--- src/rtl/note_sequencer_if.sv ---
// Control/status bundle between a player front end and the note sequencer.
interface note_sequencer_if;
  logic [7:0] key;   // piano keys, level; key[i] requests note code i+1
  logic       play;  // pulse: start auto-play
  logic       stop;  // pulse: abort auto-play
  logic       loop;  // level: restart the song at its end
  logic [3:0] note;  // 0 = silence, 1..8 = DO..high DO
  logic       busy;  // auto-play active (also while frozen)
  logic [3:0] step;  // current song ROM index
  logic       done;  // one-cycle pulse at song end when loop=0

  modport master (
    output key, play, stop, loop,
    input  note, busy, step, done
  );

  modport slave (
    input  key, play, stop, loop,
    output note, busy, step, done
  );
endinterface

--- src/rtl/note_sequencer.sv ---
// Auto-play note sequencer: walks a 16-entry song ROM producing tone/gap
// timing, lets manual keys freeze and override the song, and returns to
// the exact remaining duration when the keys are released.
module note_sequencer #(
  parameter int BEAT_CYCLES = 250000,  // clk cycles per beat
  parameter int GAP_CYCLES  = 25000    // silent cycles at the end of each note
) (
  input  logic             clk,
  input  logic             rst_n,
  note_sequencer_if.slave  bus
);

  // Counters must hold the longest note (4 beats) without overflow.
  localparam int CNT_W = $clog2(4 * BEAT_CYCLES + 1);

  localparam logic [1:0] S_IDLE   = 2'd0;
  localparam logic [1:0] S_TONE   = 2'd1;
  localparam logic [1:0] S_GAP    = 2'd2;
  localparam logic [1:0] S_FREEZE = 2'd3;

  localparam logic [3:0]       END_CODE = 4'd15;
  localparam logic [CNT_W-1:0] GAP_LOAD = CNT_W'(GAP_CYCLES - 1);

  // Song ROM, each entry {code, len}; a note lasts len+1 beats.
  localparam logic [5:0] SONG_ROM [0:15] = '{
    {4'd1, 2'd0}, {4'd1, 2'd0}, {4'd5, 2'd0}, {4'd5, 2'd0},
    {4'd6, 2'd0}, {4'd6, 2'd0}, {4'd5, 2'd1}, {4'd4, 2'd0},
    {4'd4, 2'd0}, {4'd3, 2'd0}, {4'd3, 2'd0}, {4'd2, 2'd0},
    {4'd2, 2'd0}, {4'd1, 2'd1}, {END_CODE, 2'd0}, {END_CODE, 2'd0}
  };

  // Counters count down to zero, so they are loaded with duration-1.
  function automatic logic [CNT_W-1:0] tone_load(input logic [1:0] len);
    tone_load = CNT_W'((int'(len) + 1) * BEAT_CYCLES - GAP_CYCLES - 1);
  endfunction

  // Lowest pressed key wins.
  function automatic logic [3:0] key_note(input logic [7:0] k);
    key_note = 4'd0;
    for (int i = 7; i >= 0; i--) begin
      if (k[i]) key_note = 4'(i + 1);
    end
  endfunction

  logic [1:0]       r_state;
  logic [1:0]       r_saved;
  logic [CNT_W-1:0] r_cnt;
  logic [3:0]       r_step;
  logic [3:0]       r_note;
  logic             r_busy;
  logic             r_done;

  logic [1:0]       w_state_nxt;
  logic [1:0]       w_saved_nxt;
  logic [CNT_W-1:0] w_cnt_nxt;
  logic [3:0]       w_step_nxt;
  logic [3:0]       w_note_nxt;
  logic             w_done_nxt;

  logic             w_key_any;
  logic [3:0]       w_key_note;
  logic [3:0]       w_cur_code;
  logic [3:0]       w_enter_idx;
  logic             w_end_hit;
  logic             w_finish;
  logic [3:0]       w_start_idx;
  logic [3:0]       w_start_code;
  logic [1:0]       w_start_len;
  logic [1:0]       w_run_state;
  logic             w_enter;

  assign w_key_any  = |bus.key;
  assign w_key_note = key_note(bus.key);
  assign w_cur_code = SONG_ROM[r_step][5:2];

  // Entry about to start: entry 0 from IDLE (step is 0 there), otherwise the next one.
  // An end marker with loop set is replaced by entry 0 in the same cycle.
  always_comb begin
    w_enter_idx  = (r_state == S_IDLE) ? r_step : r_step + 4'd1;
    w_end_hit    = (SONG_ROM[w_enter_idx][5:2] == END_CODE);
    w_finish     = w_end_hit && !bus.loop;
    w_start_idx  = w_end_hit ? 4'd0 : w_enter_idx;
    w_start_code = SONG_ROM[w_start_idx][5:2];
    w_start_len  = SONG_ROM[w_start_idx][1:0];
  end

  // Next-state logic; releasing FREEZE runs the saved state's normal cycle.
  always_comb begin
    w_state_nxt = r_state;
    w_saved_nxt = r_saved;
    w_cnt_nxt   = r_cnt;
    w_step_nxt  = r_step;
    w_note_nxt  = r_note;
    w_done_nxt  = 1'b0;
    w_enter     = 1'b0;
    w_run_state = (r_state == S_FREEZE) ? r_saved : r_state;

    if (bus.stop && (r_state != S_IDLE)) begin
      w_state_nxt = S_IDLE;
      w_cnt_nxt   = '0;
      w_step_nxt  = 4'd0;
      w_note_nxt  = w_key_note;
    end else if (r_state == S_IDLE) begin
      w_note_nxt = w_key_note;
      w_enter    = bus.play;
    end else if (w_key_any) begin
      // Keys override auto-play; counters and step hold.
      w_state_nxt = S_FREEZE;
      if (r_state != S_FREEZE) w_saved_nxt = r_state;
      w_note_nxt  = w_key_note;
    end else if (w_run_state == S_TONE) begin
      if (r_cnt == '0) begin
        w_state_nxt = S_GAP;
        w_cnt_nxt   = GAP_LOAD;
        w_note_nxt  = 4'd0;
      end else begin
        w_state_nxt = S_TONE;
        w_cnt_nxt   = r_cnt - CNT_W'(1);
        w_note_nxt  = w_cur_code;
      end
    end else begin
      if (r_cnt == '0) begin
        w_enter = 1'b1;
      end else begin
        w_state_nxt = S_GAP;
        w_cnt_nxt   = r_cnt - CNT_W'(1);
        w_note_nxt  = 4'd0;
      end
    end

    if (w_enter) begin
      if (w_finish) begin
        w_state_nxt = S_IDLE;
        w_cnt_nxt   = '0;
        w_step_nxt  = 4'd0;
        w_note_nxt  = 4'd0;
        w_done_nxt  = 1'b1;
      end else begin
        w_state_nxt = S_TONE;
        w_cnt_nxt   = tone_load(w_start_len);
        w_step_nxt  = w_start_idx;
        w_note_nxt  = w_start_code;
      end
    end
  end

  // State, counters and registered outputs.
  always_ff @(posedge clk or negedge rst_n) begin
    if (!rst_n) begin
      r_state <= S_IDLE;
      r_saved <= S_IDLE;
      r_cnt   <= '0;
      r_step  <= 4'd0;
      r_note  <= 4'd0;
      r_busy  <= 1'b0;
      r_done  <= 1'b0;
    end else begin
      r_state <= w_state_nxt;
      r_saved <= w_saved_nxt;
      r_cnt   <= w_cnt_nxt;
      r_step  <= w_step_nxt;
      r_note  <= w_note_nxt;
      r_busy  <= (w_state_nxt != S_IDLE);
      r_done  <= w_done_nxt;
    end
  end

  assign bus.note = r_note;
  assign bus.busy = r_busy;
  assign bus.step = r_step;
  assign bus.done = r_done;

endmodule

--- src/flat_wrapper.sv ---
// flat-port wrapper written by rule: the top's interface ports become plain ports
module note_sequencer_flat 
#(
  parameter int BEAT_CYCLES = 250000,                        
  parameter int GAP_CYCLES  = 25000                                            
)
  (clk, rst_n, bus_key, bus_play, bus_stop, bus_loop, bus_note, bus_busy, bus_step, bus_done);
  note_sequencer_if bus_i ();
  input  logic clk;
  input  logic rst_n;
  input wire logic [$bits(bus_i.key)-1:0] bus_key;
  input wire logic [$bits(bus_i.play)-1:0] bus_play;
  input wire logic [$bits(bus_i.stop)-1:0] bus_stop;
  input wire logic [$bits(bus_i.loop)-1:0] bus_loop;
  output wire logic [$bits(bus_i.note)-1:0] bus_note;
  output wire logic [$bits(bus_i.busy)-1:0] bus_busy;
  output wire logic [$bits(bus_i.step)-1:0] bus_step;
  output wire logic [$bits(bus_i.done)-1:0] bus_done;
  assign bus_i.key = bus_key;
  assign bus_i.play = bus_play;
  assign bus_i.stop = bus_stop;
  assign bus_i.loop = bus_loop;
  assign bus_note = bus_i.note;
  assign bus_busy = bus_i.busy;
  assign bus_step = bus_i.step;
  assign bus_done = bus_i.done;
  note_sequencer #(.BEAT_CYCLES(BEAT_CYCLES), .GAP_CYCLES(GAP_CYCLES)) u_core (.clk(clk), .rst_n(rst_n), .bus(bus_i));
endmodule
--- config.mk ---
export PLATFORM = ihp-sg13g2
export DESIGN_NAME = note_sequencer_flat
export DESIGN_NICKNAME = d
export VERILOG_FILES = /design/src/rtl/note_sequencer_if.sv /design/src/rtl/note_sequencer.sv /design/src/flat_wrapper.sv
export SDC_FILE = /design/constraint.sdc
export NUM_CORES = 1
export LEC_CHECK = 0
export BUFFER_PORTS_ARGS = -buffer_cell sg13g2_buf_2
export CORE_MARGIN = 24
export CORE_UTILIZATION = 52
export CTS_CLUSTER_DIAMETER = 120
export DETAILED_ROUTE_END_ITERATION = 6
export MAX_ROUTING_LAYER = Metal4
export PLACE_DENSITY = 0.75
export SLEW_MARGIN = 20
export SYNTH_ARGS = -nofsm -noshare
export SYNTH_HDL_FRONTEND = slang
export SYNTH_SLANG_ARGS = --single-unit
--- constraint.sdc ---
create_clock -name clk -period 1.3 [get_ports clk]
set_input_delay 0.065 -clock clk [delete_from_list [all_inputs] [get_ports clk]]
set_output_delay 0.065 -clock clk [all_outputs]
set_load 0.01 [all_outputs]
==> results of run 1 <==
==> state kept, by name, summed over array words and instances (netlist names) <==
signal / flops
u_core.bus.busy: 1
u_core.r_state: 2
u_core.bus.note: 4
u_core.bus.step: 4
u_core.bus.done: 1
u_core.r_cnt: 20
u_core.r_saved: 2
==> cells in the mapped netlist (all sizes together) (4+ instances only) <==
library cell  instances
or2                   6
nand4                 8
a21o                  6
nand3b                5
nand3                13
inv                  12
or3                   4
nor4                  8
buf                  16
dfrbpq               34
nand2                33
nand2b                5
a22oi                 9
o21ai                39
and3                  4
nor3                 24
nor2b                 5
a21oi                18
and2                  9
nor2                 31
==> where the power goes <==
group	internal (µW)	total, µW	switching (µW)
combinational	561	1300	737
sequential	1740	1830	94.6
clock	268	547	279
==> area by class of cell <==
cell class	count	area (µm²)	share of cell area
Multi-Input combinational cell	236	2355	0.4373
Sequential cell	34	1677	0.3113
Timing Repair Buffer	129	1125	0.2089
Clock buffer	9	130.6	0.02426
Inverter	12	65.32	0.01213
Clock inverter	6	32.66	0.006065
==> metrics by stage <==
stage | area [µm²] | TNS, ns | setup slack (ns) | power, µW | instances
finish | 5385 | -0.7198 | -0.08431 | 3679 | 426
global route | 5385 | -2.599 | -0.1691 | 3871 | 426
CTS | 5115 | -0.2598 | -0.05909 | 3542 | 412
detailed placement | 4868 | -1.578 | -0.1297 | 2979 | 393
global placement | 4868 | -1.014 | -0.1191 | 2953 | 393
floorplan | 4111 | -0.2843 | -0.06127 | 2512 | 298
==> worst max-delay path, stage by stage, from the launching register on <==
cell and delay, ns:
dfrbpq_2 0.19, or4_1 0.22, nor3_2 0.11, nand4_1 0.13, buf_1 0.11, o21ai_1 0.10, buf_2 0.13, buf_8 0.09
and4_1 0.13, or3_1 0.08
==> logic make-up (layout without fill, tap and decap cells) <==
| kind of cell | count (synthesis) | count (layout) | synth area share |
|---|---|---|---|
| DFF | 34 | 34 | 0.4057 |
| buffers and inverters | 28 | 156 | 0.05215 |
| xor gates and xnor gates | 1 | 1 | 0.003535 |
| and+or+nand+nor | 159 | 159 | 0.3544 |
| AOI/OAI and AO/OA | 74 | 74 | 0.1754 |
| muxes | 2 | 2 | 0.008839 |
==> timing repair <==
item | 4_1_cts | 5_1_grt
endpoints found under the setup margin | 29 | 32
gates resized for setup | 8 | 37
pin swaps | 6 | 23
setup buffers | 4 | 15
==> metal layers <==
layer   wire length, µm  up-vias  global-route usage
Metal3             4383      119              0.1107
Metal5                0        -                   -
Metal4              649        0            0.001660
Metal2             4987     1224              0.1562
Metal1                -     1342                   -
==> worst max path at each step <==
stage / slack [ns] / end / startpoint / cells past startpoint
6_report: -0.08 / u_core.bus.step[0] / u_core.r_cnt[0] / 9
5_1_grt: -0.17 / u_core.bus.step[0] / u_core.r_cnt[11] / 9
4_1_cts: -0.06 / u_core.bus.step[0] / u_core.r_cnt[0] / 7
3_5_place_dp: -0.13 / u_core.bus.note[2] / u_core.r_cnt[6] / 8
3_3_place_gp: -0.12 / u_core.bus.step[0] / u_core.r_cnt[2] / 7
2_1_floorplan: -0.06 / u_core.bus.step[2] / u_core.r_cnt[2] / 8
==> flow_metrics.env, run 1 <==
export IMPL_synthDominantCellAreaShare=0.4057
export IMPL_final_cell_mix="buf_1 (80), o21ai_1 (39), buf_2 (39)"
export IMPL_cts_buffer_depth=2
export IMPL_hold_path_depth=3
export IMPL_top_level_ports=23
export IMPL_worst_ir_drop_vdd_mv=8.946
export IMPL_vias=2685
export IMPL_drt_pass1_iterations=4
export IMPL_cp_required_ns=1.42
export IMPL_min_to="u_core.bus.note[3]"
export IMPL_wl_per_cell_um=23.52
export IMPL_clkSlewWorstSetupHoldPaths_ns=0.05
export IMPL_final_util=0.7292
export IMPL_drv_fanout=0
export IMPL_synthFlopType="dfrbpq_1"
export IMPL_grt_max_degree=9
export IMPL_status="complete, but fails checks"
export IMPL_hold_start="bus_key[7]"
export IMPL_n_tap_cell=0
export IMPL_arrival_ns=1.50
export IMPL_die_h_um=136.9
export IMPL_synth_seq_cells=34
export IMPL_max_slew_margin=0.8901
export IMPL_path_class="flop to flop"
export IMPL_start_kind="flop"
export IMPL_syn_to_final_growth_pct=31.15
export IMPL_chipWidth_um=136.9
export IMPL_rsz0062_at_grt="yes"
export IMPL_wl_um=10020
export IMPL_io_buffer_count=22
export IMPL_grt_first_pass_wirelength_um=14750
export IMPL_period_minus_slack_ns=1.384
export IMPL_antenna_found_initial=0
export IMPL_setup_slack_ns=-0.08431
export IMPL_cts_hold_buf=0
export IMPL_r2r_end="u_core.bus.step[0]"
export IMPL_fp_row_count=22
export IMPL_ys_warn_count=1
export IMPL_cts_root_buf="buf_4"
export IMPL_synth_area_leaders="dfrbpq_1 (41%), o21ai_1 (8.6%), nand2_1 (5.8%), nor2_1 (5.5%), nor3_1 (5.1%)"
export IMPL_p_leak_uw=0.1551
export IMPL_cp_max_fo=6
export IMPL_fill_cells=365
export IMPL_setup_violations=20
export IMPL_first_iter_violations=244
export IMPL_period_share=1.065
export IMPL_syn_area_per_cell_um2=13.78
export IMPL_hp_class="input port to flop"
export IMPL_skew_ns=0.01057
export IMPL_synth_cell_type_count=31
export IMPL_whs_ns=0.04716
export IMPL_diodes=0
export IMPL_clock_sinks=34
export IMPL_drive_gt1_frac=0.2136
export IMPL_initial_core_util=0.5560
export IMPL_syn_cell_area_um2=4106
export IMPL_gr_total_overflow=0
export IMPL_core_area_um2=7385
export IMPL_tritoncts="done"
export IMPL_gp_congestion=0.5811
export IMPL_die_area_um2=18730
export IMPL_r2r_start="u_core.r_cnt[0]"
export IMPL_postRouteAntennaNets=0
export IMPL_final_common_cell="buf_1"
export IMPL_place_hpwl_um=7139
export IMPL_grt_usage=0.09139
export IMPL_cts_buffers_inserted=9
export IMPL_tightest_slew_ns=0.2756
export IMPL_maxClockFrequency_ghz=0.7224
export IMPL_clock_latency_ns=0.23
export IMPL_syn_nets=311
export IMPL_r2r_cells=9
export IMPL_maxSlewViolCount=0
export IMPL_htreeDepth=3
export IMPL_final_nets=435
export IMPL_synth_seq_area_share=0.4057
export IMPL_grt_pass1_vias=2521
export IMPL_finalHoldViolations=0
export IMPL_drc=0
export IMPL_drv_cap=0
export IMPL_cp_end_kind="flop"
export IMPL_synthCells=298
export IMPL_reg2reg_slack_ns=-0.08
export IMPL_p_per_area_nw_per_um2=683.2
export IMPL_synth_largest_area_cell="dfrbpq_1"
export IMPL_routed_via_density=6.303
export IMPL_violations="setup timing"
Note: power is estimated with default switching activity, not from simulation.
==> inputs of run 2 (changes only) <==
--- a/config.mk
+++ b/config.mk
@@ -6,7 +6,8 @@
 export NUM_CORES = 1
 export LEC_CHECK = 0
 export BUFFER_PORTS_ARGS = -buffer_cell sg13g2_buf_2
-export CORE_MARGIN = 24
+export CORE_ASPECT_RATIO = 2
+export CORE_MARGIN = 20
 export CORE_UTILIZATION = 52
 export CTS_CLUSTER_DIAMETER = 120
 export DETAILED_ROUTE_END_ITERATION = 6
==> run 2 against run 1 <==
The run still ends with setup timing unresolved. Sequential cell count unchanged. Final cell count up 2.6%. Utilization down 0.42 points. Critical path depth down 1. First-iteration DRC count up 30%. Sequential share of layout area down 0.50 points. Largest cell class unchanged.
==> flow_metrics.env, run 2 (synthesis gave the netlist of run 1 again) <==
export IMPL_status="complete, but fails checks"
export IMPL_violations="setup timing"
export IMPL_crit_end="u_core.r_cnt[16]"
export IMPL_drt_pass1_iterations=4
export IMPL_final_cell_mix="buf_1 (88), o21ai_1 (39), buf_2 (39)"
export IMPL_grt_first_pass_wirelength_um=15450
export IMPL_crit_start="u_core.r_cnt[2]"
export IMPL_r2r_start="u_core.r_cnt[2]"
export IMPL_grt_pass1_vias=2330
export IMPL_tightest_slew_ns=0.2373
export IMPL_setup_violations=19
export IMPL_skew_ns=0.003495
export IMPL_routed_via_density=6.430
export IMPL_chipWidth_um=102.8
export IMPL_cp_end_kind="flop"
export IMPL_grt_usage=0.1159
export IMPL_final_setup_tns_ns=-0.8852
export IMPL_initial_core_util=0.5440
export IMPL_clock_sinks=34
export IMPL_diodes=0
export IMPL_cts_buffers_inserted=9
export IMPL_syn_to_final_growth_pct=33.27
export IMPL_total_power_uw=3714
export IMPL_final_common_cell="buf_1"
export IMPL_start_kind="flop"
export IMPL_clkSlewWorstSetupHoldPaths_ns=0.04
export IMPL_path_class="flop to flop"
export IMPL_gp_congestion=0.6466
export IMPL_drc=0
export IMPL_finalHoldViolations=0
export IMPL_postRouteAntennaNets=0
export IMPL_maxSlewViolCount=0
export IMPL_core_area_um2=7548
export IMPL_p_per_area_nw_per_um2=678.8
export IMPL_r2r_cells=8
export IMPL_worst_ir_drop_vdd_mv=7.527
export IMPL_cp_max_fo=8
export IMPL_fp_row_count=32
export IMPL_vias=2810
export IMPL_largest_register="u_core.r_cnt"
export IMPL_die_h_um=165.7
export IMPL_final_nets=446
export IMPL_rsz0062_at_grt="yes"
export IMPL_drive_gt1_frac=0.2128
export IMPL_grt_max_degree=9
export IMPL_maxClockFrequency_ghz=0.7215
export IMPL_cp_required_ns=1.41
export IMPL_antenna_found_initial=0
export IMPL_p_leak_uw=0.1618
export IMPL_io_buffer_count=22
export IMPL_top_level_ports=23
export IMPL_die_area_um2=17040
export IMPL_drv_cap=0
export IMPL_cts_root_buf="buf_4"
export IMPL_whs_ns=0.04529
export IMPL_wl_um=10390
export IMPL_drv_fanout=0
export IMPL_gr_total_overflow=0
export IMPL_hp_class="input port to flop"
export IMPL_setup_slack_ns=-0.08592
export IMPL_n_tap_cell=0
export IMPL_period_share=1.066
export IMPL_clock_latency_ns=0.23
export IMPL_wl_per_cell_um=23.78
export IMPL_tritoncts="done"
export IMPL_reg2reg_slack_ns=-0.09
export IMPL_cts_buffer_depth=2
export IMPL_pre_cts_ws_ns=-0.09871
export IMPL_first_iter_violations=316
export IMPL_arrival_ns=1.50
export IMPL_htreeDepth=3
export IMPL_period_minus_slack_ns=1.386
export IMPL_r2r_end="u_core.r_cnt[16]"
export IMPL_place_hpwl_um=8048
export IMPL_max_slew_margin=0.9054
export IMPL_largest_reg_flops=20
## run 2: area by class of cell
cell class | count | area, µm²
clock buffers | 9 | 130.6
repair buffers | 140 | 1236
inverters | 12 | 65.32
multi-input cells | 236 | 2332
fillers | 371 | 2076
flip-flops and latches | 34 | 1677
clock inverters | 6 | 32.66
## run 2: worst max-delay path, cell delays in order (launching register included)
cell,delay [ns]
dfrbpq_2,0.18
or4_1,0.23
nor3_2,0.12
nand4_1,0.21
o21ai_1,0.16
buf_2,0.13
buf_8,0.08
and2_1,0.09
a21o_1,0.07
## run 2: worst min-delay path by stage
stage                from                  to  slack, ns  depth (start not counted)
3_3_place_gp   bus_key[7]  u_core.bus.note[3]       0.27                          3
2_1_floorplan       rst_n     u_core.bus.busy       0.16                          0
4_1_cts        bus_key[7]  u_core.bus.note[3]       0.03                          3
3_5_place_dp   bus_key[7]  u_core.bus.note[3]       0.28                          3
5_1_grt        bus_key[7]  u_core.bus.note[3]       0.04                          3
6_report       bus_key[7]  u_core.bus.note[3]       0.05                          3
## run 2: stage by stage
stage / instances / util / area, µm²
final: 437 / 0.7250 / 5472
after global routing: 437 / 0.7250 / 5472
after CTS: 421 / 0.6899 / 5207
after detailed placement: 401 / 0.6555 / 4948
after global placement: 401 / 0.6555 / 4948
after floorplan: 298 / - / 4111
## run 2: per-layer routing
layer,track usage,wire length [µm],vias up
Metal5,-,0,-
Metal4,0.006993,1447,0
Metal3,0.08080,3093,208
Metal2,0.2713,5853,1231
Metal1,-,-,1371
## run 2: repair_timing
action / CTS / global route
endpoints found under the hold margin: 0 / 0
endpoints found under the setup margin: 25 / 31
hold buffers: 0 / 0
setup buffers: 5 / 18
gates cloned: 0 / 0
pin swaps: 3 / 24
resized for setup: 14 / 30
## run 2: power breakdown
group / total [µW] / switching, µW / internal [µW]
clock network: 532 / 265 / 267
logic: 1340 / 743 / 592
registers: 1850 / 106 / 1740
==> inputs of run 3 (changes only) <==
--- a/config.mk
+++ b/config.mk
@@ -5,14 +5,16 @@
 export SDC_FILE = /design/constraint.sdc
 export NUM_CORES = 1
 export LEC_CHECK = 0
-export BUFFER_PORTS_ARGS = -buffer_cell sg13g2_buf_2
+export BUFFER_PORTS_ARGS = -buffer_cell sg13g2_buf_1
+export CELL_PAD_IN_SITES_DETAIL_PLACEMENT = 0
+export CELL_PAD_IN_SITES_GLOBAL_PLACEMENT = 1
 export CORE_ASPECT_RATIO = 2
 export CORE_MARGIN = 20
-export CORE_UTILIZATION = 52
+export CORE_UTILIZATION = 42
 export CTS_CLUSTER_DIAMETER = 120
 export DETAILED_ROUTE_END_ITERATION = 6
 export MAX_ROUTING_LAYER = Metal4
-export PLACE_DENSITY = 0.75
+export PLACE_DENSITY_LB_ADDON = 0.1
 export SLEW_MARGIN = 20
 export SYNTH_ARGS = -nofsm -noshare
 export SYNTH_HDL_FRONTEND = slang
==> run 3 against run 2 <==
The run still ends with setup timing unresolved. Clock-buffer cell count increased by 1. Register-to-register slack improved by 0.03 ns. Worst hold slack improved by 0.0083 ns. Critical endpoint is now u_core.r_cnt[2]. Largest cell class unchanged.
==> flow_metrics.env, run 3 (synthesis gave the netlist of run 1 again) <==
export IMPL_status="complete, but fails checks"
export IMPL_violations="setup timing"
export IMPL_critPathTopFamily="simple AND/OR/NAND/NOR gates"
export IMPL_tritoncts="done"
export IMPL_maxClockFrequency_ghz=0.7380
export IMPL_initial_core_util=0.4335
export IMPL_cts_hold_buf=0
export IMPL_crit_buf_inv=4
export IMPL_die_h_um=179.8
export IMPL_drive_gt1_frac=0.1720
export IMPL_diodes=0
export IMPL_drt_pass1_iterations=4
export IMPL_clkSlewWorstSetupHoldPaths_ns=0.04
export IMPL_n_tap_cell=0
export IMPL_max_slew_margin=0.8916
export IMPL_wl_per_cell_um=24.37
export IMPL_fp_row_count=36
export IMPL_cp_required_ns=1.39
export IMPL_crit_start="u_core.r_cnt[2]"
export IMPL_cts_root_buf="buf_4"
export IMPL_core_area_um2=9471
export IMPL_grt_pass1_vias=2457
export IMPL_die_area_um2=19770
export IMPL_finalHoldViolations=0
export IMPL_cp_end_kind="flop"
export IMPL_period_minus_slack_ns=1.355
export IMPL_drv_fanout=0
export IMPL_setup_violations=21
export IMPL_skew_ns=0.005654
export IMPL_final_cell_mix="buf_1 (106), o21ai_1 (39), dfrbpq_1 (31)"
export IMPL_hold_start="bus_key[7]"
export IMPL_largest_register="u_core.r_cnt"
export IMPL_grt_first_pass_wirelength_um=16140
export IMPL_place_hpwl_um=8411
export IMPL_hold_path_depth=3
export IMPL_r2r_cells=9
export IMPL_gp_congestion=0.6554
export IMPL_syn_to_final_growth_pct=35.44
export IMPL_largest_reg_flops=20
export IMPL_wl_um=10630
export IMPL_hp_class="input port to flop"
export IMPL_grt_max_degree=9
export IMPL_slowest_delay_ns=0.23
export IMPL_final_common_cell="buf_1"
export IMPL_antenna_found_initial=0
export IMPL_chipWidth_um=109.9
export IMPL_top_level_ports=23
export IMPL_arrival_ns=1.45
export IMPL_p_leak_uw=0.2638
export IMPL_cp_cell_sequence="or4_1, nor3_2, buf_2, and4_1, a21oi_2, buf_8, buf_16, buf_16, o21ai_1"
export IMPL_crit_path_frequent_cell="buf_16"
export IMPL_io_buffer_count=22
export IMPL_cp_max_fo=5
export IMPL_tightest_slew_ns=0.2718
export IMPL_r2r_end="u_core.r_cnt[2]"
export IMPL_slowest_stage="or4_1"
export IMPL_worst_ir_drop_vdd_mv=9.369
export IMPL_cts_buffer_depth=2
export IMPL_reg2reg_slack_ns=-0.06
export IMPL_maxSlewViolCount=0
export IMPL_period_share=1.042
export IMPL_first_iter_violations=199
export IMPL_final_util=0.5872
export IMPL_start_kind="flop"
export IMPL_drc=0
export IMPL_setup_slack_ns=-0.05500
export IMPL_gr_total_overflow=0
export IMPL_placed_area_um2=5008
export IMPL_fin_area_um2=5561
export IMPL_final_nets=444
export IMPL_p_per_area_nw_per_um2=674.6
export IMPL_r2r_start="u_core.r_cnt[2]"
export IMPL_drv_cap=0
export IMPL_routed_via_density=6.076
export IMPL_clock_sinks=34
export IMPL_min_to="u_core.bus.note[3]"
export IMPL_grt_usage=0.1070
export IMPL_htreeDepth=3
export IMPL_vias=2649
export IMPL_clock_latency_ns=0.22
export IMPL_postRouteAntennaNets=0
export IMPL_rsz0062_at_grt="yes"
export IMPL_cts_buffers_inserted=9
export IMPL_path_class="flop to flop"
## run 3: worst max-delay path by stage
stage | end | slack, ns | cells past startpoint
after floorplan | u_core.bus.step[2] | -0.06 | 8
after global placement | u_core.r_cnt[14] | -0.08 | 8
after detailed placement | u_core.r_cnt[14] | -0.10 | 8
after CTS | u_core.r_cnt[14] | -0.04 | 8
after global routing | u_core.bus.step[0] | -0.15 | 8
final | u_core.r_cnt[2] | -0.06 | 9
## run 3: repair_timing
item | 4_1_cts | 5_1_grt
cloned | 0 | 0
resized for setup | 8 | 40
pin swaps | 4 | 26
setup endpoints to repair | 29 | 29
setup buffers | 2 | 8
## run 3: stage by stage
step / setup TNS, ns / total power (µW) / hold slack [ns] / worst slack (ns) / std cells
after detailed placement: -1.170 / 3077 / 0.2781 / -0.1047 / 411
final: -0.6718 / 3752 / 0.05361 / -0.05500 / 436
after CTS: -0.2464 / 3641 / 0.03972 / -0.04242 / 429
after floorplan: -0.2843 / 2512 / 0.1620 / -0.06127 / 298
after global placement: -0.5116 / 3069 / 0.2796 / -0.08391 / 411
after global routing: -2.837 / 3981 / 0.04673 / -0.1450 / 436
## run 3: per-layer routing
layer | vias up | global-route usage | wire length (µm)
Metal1 | 1362 | - | -
Metal2 | 1191 | 0.2501 | 6567
Metal3 | 96 | 0.07972 | 3245
Metal4 | 0 | 0.002013 | 812
Metal5 | - | - | 0
## run 3: cell type report
cell class	instances	area, µm²
inverters	12	65.32
clock buffers	10	137.9
multi-input cells	236	2368
clock inverters	6	32.66
flip-flops and latches	34	1671
fillers	581	3910
repair buffers	138	1286
## run 3: report_power, final
group | internal [µW] | switching (µW) | total (µW)
clock network | 276 | 260 | 536
logic | 617 | 770 | 1390
registers | 1740 | 92.1 | 1830
total | 2630 | 1120 | 3750
## run 3: worst register-to-register path: cells and delay by family, from the launching register on
kind,cells,stage delay (ns)
flip-flops,1,0.19
AO/OA/AOI/OAI,2,0.13
buffers and inverters,4,0.38
AND/OR/NAND/NOR,3,0.54
